File: src/rtl/pipeline_pkg.sv
// rtl/pipeline_pkg.sv - shared types for the pipeline hazard controller
package pipeline_pkg;

    localparam int REG_AW = 5;

    typedef struct packed {
        logic              wr;
        logic [REG_AW-1:0] rd;
        logic              ld;
    } hist_entry_t;

    typedef enum logic [1:0] {
        FWD_RF = 2'd0,
        FWD_P1 = 2'd1,
        FWD_P2 = 2'd2,
        FWD_P3 = 2'd3
    } fwd_sel_t;

    // x0 is never a real destination, so it is recorded as "no write".
    function automatic hist_entry_t make_entry(input logic wr, input logic [REG_AW-1:0] rd,
                                               input logic ld);
        hist_entry_t e;
        e.wr = wr && (rd != '0);
        e.rd = rd;
        e.ld = ld;
        return e;
    endfunction

endpackage

File: src/rtl/fwd_select.sv
// rtl/fwd_select.sv - per-source priority match against the EX/MEM/WB history
module fwd_select
    import pipeline_pkg::*;
(
    input  logic              src_use,
    input  logic [REG_AW-1:0] src_addr,
    input  hist_entry_t       h1,
    input  hist_entry_t       h2,
    input  hist_entry_t       h3,
    output fwd_sel_t          fwd,
    output logic              take_mem,
    output logic              load_use_hit
);

    logic live;
    logic m1, m2, m3;

    assign live = src_use && (src_addr != '0);
    assign m1   = live && h1.wr && (h1.rd == src_addr);
    assign m2   = live && h2.wr && (h2.rd == src_addr);
    assign m3   = live && h3.wr && (h3.rd == src_addr);

    // Nearest producer wins: the youngest entry holds the newest value.
    always_comb begin
        fwd      = FWD_RF;
        take_mem = 1'b0;
        if (m1) begin
            fwd      = FWD_P1;
            take_mem = h1.ld;
        end else if (m2) begin
            fwd      = FWD_P2;
            take_mem = h2.ld;
        end else if (m3) begin
            fwd      = FWD_P3;
            take_mem = h3.ld;
        end
    end

    assign load_use_hit = m1 && h1.ld;

endmodule

File: src/rtl/hazard_ctrl.sv
// rtl/hazard_ctrl.sv - forwarding selects, load-use bubbles, redirect flush and memory freeze
module hazard_ctrl #(
    parameter int REG_AW = 5,
    parameter int CNT_W  = 16
) (
    input  logic              clk,
    input  logic              reset,
    input  logic              id_valid,
    input  logic [REG_AW-1:0] id_rs1_addr,
    input  logic [REG_AW-1:0] id_rs2_addr,
    input  logic              id_use_rs1,
    input  logic              id_use_rs2,
    input  logic [REG_AW-1:0] id_rd_addr,
    input  logic              id_rd_write,
    input  logic              id_is_load,
    input  logic              ex_redirect,
    input  logic              mem_busy,
    output logic [1:0]        rs1_fwd,
    output logic [1:0]        rs2_fwd,
    output logic              rs1_take_mem,
    output logic              rs2_take_mem,
    output logic              id_stall,
    output logic              ex_bubble,
    output logic              flush_if_id,
    output logic              pipe_freeze,
    output logic [CNT_W-1:0]  bubble_count
);

    import pipeline_pkg::*;

    hist_entry_t      h1_q, h2_q, h3_q;
    logic [CNT_W-1:0] cnt_q;
    fwd_sel_t         rs1_sel, rs2_sel;
    logic             rs1_tm, rs2_tm;
    logic             rs1_lu, rs2_lu;
    logic             load_use;
    logic             advance;

    fwd_select u_rs1 (
        .src_use      (id_use_rs1),
        .src_addr     (id_rs1_addr),
        .h1           (h1_q),
        .h2           (h2_q),
        .h3           (h3_q),
        .fwd          (rs1_sel),
        .take_mem     (rs1_tm),
        .load_use_hit (rs1_lu)
    );

    fwd_select u_rs2 (
        .src_use      (id_use_rs2),
        .src_addr     (id_rs2_addr),
        .h1           (h1_q),
        .h2           (h2_q),
        .h3           (h3_q),
        .fwd          (rs2_sel),
        .take_mem     (rs2_tm),
        .load_use_hit (rs2_lu)
    );

    assign load_use = id_valid && (rs1_lu || rs2_lu);
    assign advance  = !reset && !mem_busy;

    // A redirect squashes decode, so it takes precedence over a load-use stall.
    assign pipe_freeze  = !reset && mem_busy;
    assign flush_if_id  = advance && ex_redirect;
    assign ex_bubble    = advance && (ex_redirect || load_use);
    assign id_stall     = advance && !ex_redirect && load_use;

    assign rs1_fwd      = reset ? 2'd0 : rs1_sel;
    assign rs2_fwd      = reset ? 2'd0 : rs2_sel;
    assign rs1_take_mem = !reset && rs1_tm;
    assign rs2_take_mem = !reset && rs2_tm;
    assign bubble_count = reset ? '0 : cnt_q;

    always_ff @(posedge clk) begin
        if (reset) begin
            h1_q  <= '0;
            h2_q  <= '0;
            h3_q  <= '0;
            cnt_q <= '0;
        end else if (!mem_busy) begin
            h3_q <= h2_q;
            h2_q <= h1_q;
            h1_q <= (id_valid && !ex_bubble) ?
                    make_entry(id_rd_write, id_rd_addr, id_is_load) : '0;
            if (ex_bubble && (cnt_q != '1)) begin
                cnt_q <= cnt_q + CNT_W'(1);
            end
        end
    end

endmodule

File: config.mk
export PLATFORM = asap7
export DESIGN_NAME = hazard_ctrl
export DESIGN_NICKNAME = d
export VERILOG_FILES = /design/src/rtl/pipeline_pkg.sv /design/src/rtl/fwd_select.sv /design/src/rtl/hazard_ctrl.sv
export SDC_FILE = /design/constraint.sdc
export NUM_CORES = 1
export LEC_CHECK = 0
export BUFFER_PORTS_ARGS = -buffer_cell BUFx2_ASAP7_75t_R
export CAP_MARGIN = 20
export CORE_UTILIZATION = 51
export CORNER = WC
export DETAILED_ROUTE_END_ITERATION = 7
export HOLD_SLACK_MARGIN = 10.0
export PLACE_DENSITY_LB_ADDON = 0.1
export RECOVER_POWER = 25
export SKIP_LAST_GASP = 1
export SLEW_MARGIN = 20
export SYNTH_ARGS = -nofsm -noshare
export SYNTH_HDL_FRONTEND = slang
export SYNTH_SLANG_ARGS = --single-unit
File: constraint.sdc
# times in ps, capacitances in fF
create_clock -name clk -period 575 [get_ports clk]
set_input_delay 57.5 -clock clk [delete_from_list [all_inputs] [get_ports clk]]
set_output_delay 57.5 -clock clk [all_outputs]
set_load 1 [all_outputs]
==> flow_summary.yaml, run 1 <==
route:
  top_layer: "M5"
  detailroute.via_count: 2645
  drt_iter0_markers: 44
  totalWireLength_um: 688
  route.detailed.drc: 0
  detail-route-antenna-nets: 0
  drt_wl_cell_um: 1.703
  routed-wl-m4_um: 56
  wl_m3_um: 317
  vias_per_cell: 6.547
  drt-m2-wl_um: 287
  initial_drt_pass_iterations: 3
floorplan:
  fp.dieH_um: 10.33
  chipWidth_um: 10.33
  start_util: 0.5290
  floorplan.rows: 30
  design.die.area_sq_um: 106.7
  coreArea_sq_um: 66.92
  num_io_pins: 50
clock_network:
  clkLatencyLatePin_ps: 81
  root_buffer: "BUFx2_ASAP7_75t_R"
  htree_levels: 2
  numCtsBuffers: 5
  cts_num_sinks: 37
  max-clock-path-buffers: 2
  tritoncts: "done"
  worst_setup_hold_path_clk_slew_ps: 59
timing:
  hold_viol_final: 0
  min_period_ps: 594.6
  layout_worst_path_cycle_share: 1.034
  tightest_slew_ps: 236.0
  slew_viols_final: 0
  sum_of_negative_setup_slack_ps: -49.33
  timing.slew.headroom: 0.2626
  fmaxAchievable_mhz: 1682
  worst_hold_slack_ps: 24.86
  rsz_0062_raised_after_global_routing: "true"
  setup_viol: 4
  fin_worst_skew_ps: 7.915
  setup_slack_ps: -19.64
min_path:
  hp-start: "id_rd_addr[3]"
  worst_hold_path.num_cells: 3
  worst_hold_path.endpoint: "h1_q[4]"
  worst_hold_path_type: "in -> reg"
synth:
  synthTopCellsByArea: "DFFHQNx1_ASAP7_75t_R 30%, XNOR2x2_ASAP7_75t_R 11%, BUFx2_ASAP7_75t_R 8.4%, OA211x2_ASAP7_75t_R 7.2%, NOR2x1_ASAP7_75t_R 6.4%"
  ys_types: 29
  yosysWarningCount: 1
  seq_area_frac_synth: 0.3048
  postSynthAreaPerCell_sq_um: 0.1238
  synth_area_sq_um: 35.40
  synthArstFlopShare: 0
  synth_top_cell_area_share: 0.3048
  yosys_register_bits: 37
  synthesis.nets: 310
  netlist_instances: 286
  cell_taking_the_most_area_after_synthesis: "DFFHQNx1_ASAP7_75t_R"
  synthFlopType: "DFFHQNx1_ASAP7_75t_R"
placed_design:
  dp_worst_setup_slack_ps: 22.03
  dpl_cell_area_sq_um: 38.39
  dp_cells: 365
  buffer_ports.inserted: 49
  place_hpwl_um: 507.2
  gpl_congestion: 0.5424
outcome:
  failed_checks: "negative setup slack"
  outcome: "complete, but fails checks"
run:
  drv_cap: 0
final_layout:
  post-route-util: 0.6288
  final_cells: 404
  syn2layout_area_growth_pct: 18.86
  final_cell_area_sq_um: 42.08
  num_antenna_cells: 0
  layout-drive-gt1-share: 0.4913
  design.final.nets: 367
power_and_ir_drop:
  p_switching_mw: 0.03306
  power.density_nw_per_um2: 3129
  comb_power_share: 0.173
  clock_power_share: 0.342
  power.leakage_nw: 543.8
  share_seq_of_total_power: 0.485
  post-layout-total-power_mw: 0.1317
  vdd.ir_drop.worst_v: 0.001178
  sw_frac_of_total: 0.2511
  p_int_mw: 0.09805
worst_setup_path:
  rr_startpoint: "h1_q[2]"
  worst_ep_arrival_time_ps: 537
  timing.critical_path.from_type: "register"
  critical_path.reg2reg.endpoint: "cnt_q[12]"
  flop_to_flop_setup_slack_ps: 7
  crit_path_end_kind: "primary output"
  slowest_delay_ps: 102
  cp_max_fo: 3
  cell_depth_of_the_worst_flop_to_flop_path: 11
  crit_required_ps: 518
  slowest_cell_on_the_critical_path: "DFFHQNx1_ASAP7_75t_R"
  worstPathCellList: "BUFx3 -> XNOR2x2 -> OR4x1 -> OR4x1 -> NAND2x1 -> OAI21x1 -> OA211x2 -> BUFx3"
  crit_type: "reg -> out"
global_route:
  wire_length_of_the_first_global_routing_pass_um: 1118
  grt_remaining_overflow: 0
  globalRouteTotalUtil: 0.07921
  first_global_vias: 2416
  grt_max_degree: 36
[worst max path at each step]
stage	cells after the start	endpoint	startpoint	slack, ps
after floorplan	9	cnt_q[10]	cnt_q[0]	-36
after global routing	8	rs1_take_mem	h2_q[2]	-38
after global placement	7	cnt_q[6]	cnt_q[10]	29
after detailed placement	7	cnt_q[6]	cnt_q[10]	22
final	8	rs1_take_mem	h2_q[2]	-20
after CTS	8	rs1_take_mem	h2_q[2]	-23
[power groups by stage]
stage          clock, mW  sequential (mW)  combinational (mW)
4_1_cts           0.0454           0.0639              0.0225
6_report          0.0450           0.0639              0.0228
2_1_floorplan          0           0.0665              0.0173
3_5_place_dp           0           0.0667              0.0204
5_1_grt           0.0470           0.0641              0.0239
3_3_place_gp           0           0.0667              0.0202
[per-layer routing]
metal	vias to the layer above	GRT usage
M7	-	0
M6	0	0
M5	0	0.02531
M3	138	0.1463
M1	1073	-
M2	1404	0.1879
M4	30	0.02620
[cells in the final DEF (no fill, tap or decap), drive strengths merged, types with 6 or more instances in the layout]
cell type,n
AND3,6
AND4,6
AO21,7
AO32,7
BUF,100
DFFHQN,37
INV,26
NAND2,25
NOR2,26
OA211,22
OAI21,10
OR3,6
OR4,15
XNOR2,24
[cells by family (layout without fill, tap and decap cells)]
kind of cell	Yosys count	in the layout	share of synthesized area
AND/OR/NAND/NOR	95	95	0.2529
AO/OA/AOI/OAI	58	58	0.1919
XOR/XNOR	28	28	0.1269
flip-flops	37	37	0.3048
buffers and inverters	68	126	0.1236
[synthesized netlist by cell type, types with 4 or more instances]
cell type             instances
INVx1_ASAP7_75t_R            25
BUFx2_ASAP7_75t_R            41
OA21x2_ASAP7_75t_R            4
OR3x1_ASAP7_75t_R             6
AND4x1_ASAP7_75t_R            4
AND2x2_ASAP7_75t_R            4
OR5x1_ASAP7_75t_R             4
AO21x1_ASAP7_75t_R            7
OAI21x1_ASAP7_75t_R          10
OR4x1_ASAP7_75t_R            11
OR4x2_ASAP7_75t_R             4
XOR2x2_ASAP7_75t_R            4
NOR2x1_ASAP7_75t_R           26
DFFHQNx1_ASAP7_75t_R         37
OA211x2_ASAP7_75t_R          22
AND3x1_ASAP7_75t_R            6
NAND2x1_ASAP7_75t_R          25
XNOR2x2_ASAP7_75t_R          24
AO32x1_ASAP7_75t_R            7
[sequential cells by signal (all words and copies together) (netlist names)]
register	flops
h1_q	7
h3_q	7
h2_q	7
cnt_q	16
[worst max-delay path, delay by kind of cell (launching register included)]
| kind | cells | cell delay (ps) |
|---|---|---|
| xor gates and xnor gates | 1 | 51 |
| AOI/OAI and AO/OA | 2 | 70 |
| and+or+nand+nor | 3 | 166 |
| DFF | 1 | 102 |
| buffers and inverters | 2 | 68 |
[timing repair]
item / 4_1_cts / 5_1_grt
hold endpoints to repair: 7 / 0
endpoints found under the setup margin: 6 / 13
setup buffers: 18 / 6
gates resized for setup: 9 / 4
pin swaps: 13 / 14
hold buffers: 7 / 0
[layout make-up]
| type | count | area [sq um] |
|---|---|---|
| Inverter | 25 | 1.108 |
| Multi-Input combinational cell | 181 | 20.30 |
| Clock buffer | 7 | 0.9185 |
| Fill cell | 393 | 24.84 |
| Tap cell | 60 | 1.750 |
| Timing Repair Buffer | 93 | 7.144 |
| Sequential cell | 37 | 10.79 |
| Clock inverter | 1 | 0.07290 |
No activity file was read; power rests on OpenSTA's default activity.
==> inputs of run 2 (changes only) <==
--- a/config.mk
+++ b/config.mk
@@ -10,6 +10,7 @@
 export CORE_UTILIZATION = 51
 export CORNER = WC
 export DETAILED_ROUTE_END_ITERATION = 7
+export GPL_TIMING_DRIVEN = 0
 export HOLD_SLACK_MARGIN = 10.0
 export PLACE_DENSITY_LB_ADDON = 0.1
 export RECOVER_POWER = 25
==> run 2 against run 1 <==
  * The flow still finishes with violations (negative setup slack)
  * Total power is 4.4% lower
  * Via count is 4.8% higher
  * Maximum frequency is 0.33% higher
  * Sequential share of layout area is 1.1 points lower
  * Clock skew is 0.62 ps lower
==> flow_summary.yaml, run 2 (same netlist as run 1, synthesis figures left out) <==
placed_design:
  dp_worst_setup_slack_ps: -58.19
  gpl_congestion: 0.5417
  dpl_cell_area_sq_um: 40.59
  place_hpwl_um: 538.1
  buffer_ports.inserted: 47
worst_setup_path:
  worstPathCellList: "BUFx3 -> XNOR2x2 -> OR4x1 -> OR4x1 -> NAND2x1 -> OAI21x1 -> OA211x2 -> BUFx3"
  cell_depth_of_the_worst_flop_to_flop_path: 9
  critical_path.reg2reg.endpoint: "cnt_q[10]"
  rr_startpoint: "cnt_q[1]"
  cp.depth: 8
  slowest_delay_ps: 102
  crit_type: "reg -> out"
  slowest_cell_on_the_critical_path: "DFFHQNx1_ASAP7_75t_R"
  worst_ep_arrival_time_ps: 535
  crit_required_ps: 518
  path_delay_family: "simple AND/OR/NAND/NOR gates"
  flop_to_flop_setup_slack_ps: 7
  crit_path_end_kind: "primary output"
  startpoint: "h2_q[4]"
  timing.critical_path.from_type: "register"
  cp_max_fo: 3
  setup.worst_path.end: "rs1_take_mem"
  worst-path-buf-inv: 2
final_layout:
  sequential_cell_area_in_the_final_layout_sq_um: 10.79
  most_frequent_cells_in_the_layout: "106 x BUFx2_ASAP7_75t_R, 37 x DFFHQNx1_ASAP7_75t_R, 26 x NOR2x1_ASAP7_75t_R"
  layout-drive-gt1-share: 0.5312
  multi_input_area_sq_um: 20.35
  number_of_filler_cells_placed_in_the_layout: 392
  regMostFlops: "cnt_q"
  largest_reg_flops: 16
  syn2layout_area_growth_pct: 24.38
  num_antenna_cells: 0
  final_cell_area_sq_um: 44.03
  mostFrequentLayoutCell: "BUFx2_ASAP7_75t_R"
  design.final.nets: 392
floorplan:
  floorplan.rows: 30
  num_io_pins: 50
  start_util: 0.5290
  coreArea_sq_um: 66.92
  fp.dieH_um: 10.33
  chipWidth_um: 10.33
  design.die.area_sq_um: 106.7
clock_network:
  number_of_hold_repair_buffers_added_at_the_cts_stage: 0
  clkLatencyLatePin_ps: 79
  numCtsBuffers: 5
  cts_num_sinks: 37
  htree_levels: 2
  worst_setup_hold_path_clk_slew_ps: 54
  max-clock-path-buffers: 2
  tritoncts: "done"
  root_buffer: "BUFx2_ASAP7_75t_R"
global_route:
  wire_length_of_the_first_global_routing_pass_um: 1147
  grt_remaining_overflow: 0
  first_global_vias: 2561
  globalRouteTotalUtil: 0.08304
  grt_max_degree: 12
timing:
  hold_viol_final: 0
  fmaxAchievable_mhz: 1687
  sum_of_negative_setup_slack_ps: -28.35
  timing.slew.headroom: 0.6786
  setup_viol: 2
  slew_viols_final: 0
  fin_worst_skew_ps: 7.291
  tightest_slew_ps: 102.9
  rsz_0062_raised_after_global_routing: "true"
  min_period_ps: 592.7
  setup_slack_ps: -17.70
  layout_worst_path_cycle_share: 1.031
route:
  detail-route-antenna-nets: 0
  initial_drt_pass_iterations: 3
  drt_wl_cell_um: 1.653
  detailroute.via_count: 2771
  totalWireLength_um: 709
  route.detailed.drc: 0
  vias_per_cell: 6.459
  drt_iter0_markers: 35
power_and_ir_drop:
  clock_power_share: 0.297
  vdd.ir_drop.worst_v: 0.0009652
  p_switching_mw: 0.03220
  p_int_mw: 0.09307
  sw_frac_of_total: 0.2558
  share_seq_of_total_power: 0.507
  comb_power_share: 0.195
  post-layout-total-power_mw: 0.1259
  power.density_nw_per_um2: 2859
  power.leakage_nw: 600.1
run:
  drv_cap: 0
outcome:
  failed_checks: "negative setup slack"
  outcome: "complete, but fails checks"
min_path:
  worst_hold_path_type: "in -> reg"
==> run 2: changes by cell type in the layout (fill, tap and decap cells not counted), sizes merged <==
| cell | delta |
|---|---|
| BUF | +26 |
| INV | -1 |
==> run 2: cell type report <==
type | instances | area share
multi-input combinational | 181 | 0.4623
sequential | 37 | 0.2450
timing repair buffer | 79 | 0.1361
buffer | 39 | 0.07285
tap | 60 | 0.03974
inverter | 25 | 0.02583
clock buffer | 8 | 0.01821
==> run 2: per-stage QoR <==
| stage | utilization | std cells | hold WS (ps) |
|---|---|---|---|
| 2_1_floorplan | - | 286 | 85.18 |
| 3_3_place_gp | 0.6065 | 393 | 90.74 |
| 3_5_place_dp | 0.6065 | 393 | 90.27 |
| 4_1_cts | 0.6484 | 424 | 25.63 |
| 5_1_grt | 0.6580 | 429 | 19.59 |
| 6_report | 0.6580 | 429 | 27.00 |
==> run 2: power by group through the flow <==
stage / sequential (mW) / combinational, mW / clock, mW
CTS: 0.0639 / 0.0241 / 0.0379
detailed placement: 0.0668 / 0.0225 / 0
floorplan: 0.0665 / 0.0173 / 0
finish: 0.0639 / 0.0246 / 0.0374
global placement: 0.0668 / 0.0224 / 0
global route: 0.0641 / 0.0256 / 0.0402
==> run 2: tightest hold or removal path, cell delays in order <==
cell                delay (ps)
BUFx2_ASAP7_75t_R           23
AO32x1_ASAP7_75t_R          27
BUFx2_ASAP7_75t_R           27
==> run 2: repair_timing <==
action / CTS / global route
resized for setup: 8 / 9
pin swaps: 18 / 18
setup endpoints to repair: 17 / 12
setup buffers: 26 / 6
==> run 2: layer usage <==
layer | share of wire | wire length, um | up-vias | global-route usage
M1 | - | - | 1123 | -
M2 | 0.41 | 289 | 1452 | 0.1877
M3 | 0.47 | 331 | 164 | 0.1638
M4 | 0.090 | 64 | 32 | 0.02695
M5 | 0.034 | 24 | 0 | 0.02375
M6 | 0 | 0 | 0 | 0
M7 | 0 | 0 | - | 0
==> run 2: worst min-delay path by stage <==
stage,depth (start not counted),start,end
after CTS,3,id_is_load,h1_q[0]
after detailed placement,1,cnt_q[15],cnt_q[15]
final,3,id_is_load,h1_q[0]
after global routing,3,id_is_load,h1_q[0]
after global placement,1,cnt_q[15],cnt_q[15]
after floorplan,1,cnt_q[15],cnt_q[15]
==> inputs of run 3 (changes only) <==
--- a/config.mk
+++ b/config.mk
@@ -7,8 +7,9 @@
 export LEC_CHECK = 0
 export BUFFER_PORTS_ARGS = -buffer_cell BUFx2_ASAP7_75t_R
 export CAP_MARGIN = 20
-export CORE_UTILIZATION = 51
+export CORE_UTILIZATION = 52
 export CORNER = WC
+export CTS_BUF_LIST = BUFx8_ASAP7_75t_R
 export DETAILED_ROUTE_END_ITERATION = 7
 export GPL_TIMING_DRIVEN = 0
 export HOLD_SLACK_MARGIN = 10.0
==> run 3 against run 2 <==
  * The run now ends clean
  * Clock skew shrank 3.4 ps
  * First-iteration DRC count up 14%
  * Clock-buffer cell count fell by 3
  * Register-to-register slack worse by 4 ps
  * Total power increased by 7.8%
  * Sequential cell count did not move
  * Die area decreased by 1.6%
  * Clock power increased by 25%
  * Combinational power about the same
==> flow_summary.yaml, run 3 (same netlist as run 1, synthesis figures left out) <==
worst_setup_path:
  timing.critical_path.from_type: "register"
  crit_type: "reg -> reg"
  cell_depth_of_the_worst_flop_to_flop_path: 9
  worst_ep_arrival_time_ps: 622
  crit_path_end_kind: "register"
  cp_max_fo: 10
  crit_required_ps: 625
final_layout:
  layout-drive-gt1-share: 0.5321
  final_cell_area_sq_um: 44.29
  syn2layout_area_growth_pct: 25.12
  largest_reg_flops: 16
  regMostFlops: "cnt_q"
  number_of_filler_cells_placed_in_the_layout: 398
  final_cells: 434
  multi_input_area_sq_um: 20.24
  post-route-util: 0.6662
  num_antenna_cells: 0
  design.final.nets: 397
  sequential_cell_area_in_the_final_layout_sq_um: 10.79
  mostFrequentLayoutCell: "BUFx2_ASAP7_75t_R"
  most_frequent_cells_in_the_layout: "114 x BUFx2_ASAP7_75t_R, 37 x DFFHQNx1_ASAP7_75t_R, 26 x NOR2x1_ASAP7_75t_R"
floorplan:
  design.die.area_sq_um: 105.1
  chipWidth_um: 10.25
  num_io_pins: 50
  coreArea_sq_um: 66.48
  floorplan.rows: 30
  start_util: 0.5325
  fp.dieH_um: 10.25
timing:
  timing.slew.headroom: 0.6596
  setup_viol: 0
  rsz_0062_raised_after_global_routing: "true"
  sum_of_negative_setup_slack_ps: 0
  layout_worst_path_cycle_share: 0.9941
  tightest_slew_ps: 108.9
  fmaxAchievable_mhz: 1749
  fin_worst_skew_ps: 3.853
  setup_slack_ps: 3.384
  slew_viols_final: 0
  min_period_ps: 571.6
  hold_viol_final: 0
route:
  wl_m3_um: 335
  detailroute.via_count: 2805
  drt_wl_cell_um: 1.691
  drt_iter0_markers: 40
  routed-wl-m4_um: 63
  route.detailed.drc: 0
  drt-m2-wl_um: 301
  vias_per_cell: 6.463
  detail-route-antenna-nets: 0
  initial_drt_pass_iterations: 2
  totalWireLength_um: 734
power_and_ir_drop:
  share_seq_of_total_power: 0.475
  comb_power_share: 0.182
  clock_power_share: 0.344
  sw_frac_of_total: 0.2543
  vdd.ir_drop.worst_v: 0.001203
  power.leakage_nw: 597.8
  p_int_mw: 0.1005
  power.density_nw_per_um2: 3062
  p_switching_mw: 0.03450
clock_network:
  max-clock-path-buffers: 2
  numCtsBuffers: 5
  worst_setup_hold_path_clk_slew_ps: 25
  htree_levels: 2
  tritoncts: "done"
  root_buffer: "BUFx8_ASAP7_75t_R"
  clkLatencyLatePin_ps: 68
  cts_num_sinks: 37
outcome:
  outcome: "finished, final reports clean"
global_route:
  first_global_vias: 2587
  grt_max_degree: 13
  globalRouteTotalUtil: 0.08846
  wire_length_of_the_first_global_routing_pass_um: 1169
  grt_remaining_overflow: 0
placed_design:
  buffer_ports.inserted: 47
  dp_worst_setup_slack_ps: -57.00
  place_hpwl_um: 536
  gpl_congestion: 0.5325
  dp_cells: 393
  dpl_cell_area_sq_um: 40.59
run:
  drv_cap: 0
min_path:
  worst_hold_path_type: "in -> reg"
  worst_hold_path.num_cells: 3
## run 3: cell types whose count changed in the layout (fill, tap and decap cells not counted), sizes merged
cell / delta
BUF: +2
INV: +3
## run 3: layer usage
layer | share of wire | up-vias | global-route usage
M6 | 0 | 0 | 0
M3 | 0.46 | 143 | 0.1671
M1 | - | 1133 | -
M2 | 0.41 | 1496 | 0.2078
M4 | 0.086 | 33 | 0.02826
M7 | 0 | - | 0
M5 | 0.045 | 0 | 0.02858
## run 3: repair_timing
item                                    CTS  global route
resized for setup                         2             4
endpoints found under the setup margin   16             4
setup buffers                            25            11
hold buffers                              0             0
pin swaps                                10            11
## run 3: stage by stage
stage	hold slack (ps)	power, mW
after CTS	45.68	0.1360
final	45.88	0.1356
after detailed placement	91.03	0.08940
after global routing	45.65	0.1391
after floorplan	85.18	0.08373
after global placement	90.27	0.08925
## run 3: area by class of cell
class,count,share of cell area
Buffer,40,0.07110
Clock buffer,5,0.01975
Clock inverter,3,0.004608
Inverter,25,0.02502
Multi-Input combinational cell,181,0.4569
Sequential cell,37,0.2436
Tap cell,60,0.03950
Timing Repair Buffer,83,0.1396
## run 3: final timing paths
path / startpoint / end / slack [ps]
max: cnt_q[0] / cnt_q[0] / 3
min: id_is_load / h1_q[0] / 46
max reg2reg: cnt_q[0] / cnt_q[0] / 3
min reg2reg: cnt_q[15] / cnt_q[15] / 91
## run 3: power by group through the flow
stage               combinational [mW]  sequential [mW]  clock (mW)
floorplan                       0.0173           0.0665           0
global placement                0.0225           0.0668           0
detailed placement              0.0226           0.0668           0
CTS                             0.0244           0.0644      0.0472
global route                    0.0258           0.0645      0.0488
finish                          0.0247           0.0644      0.0466
## run 3: worst max-delay path: stages (launching register included)
cell	delay, ps
DFFHQNx1_ASAP7_75t_R	85
OR4x2_ASAP7_75t_R	84
OR4x2_ASAP7_75t_R	74
OR4x1_ASAP7_75t_R	71
OR3x1_ASAP7_75t_R	56
BUFx2_ASAP7_75t_R	36
OAI21x1_ASAP7_75t_R	19
BUFx3_ASAP7_75t_R	53
XNOR2x2_ASAP7_75t_R	61
NOR2x1_ASAP7_75t_R	15
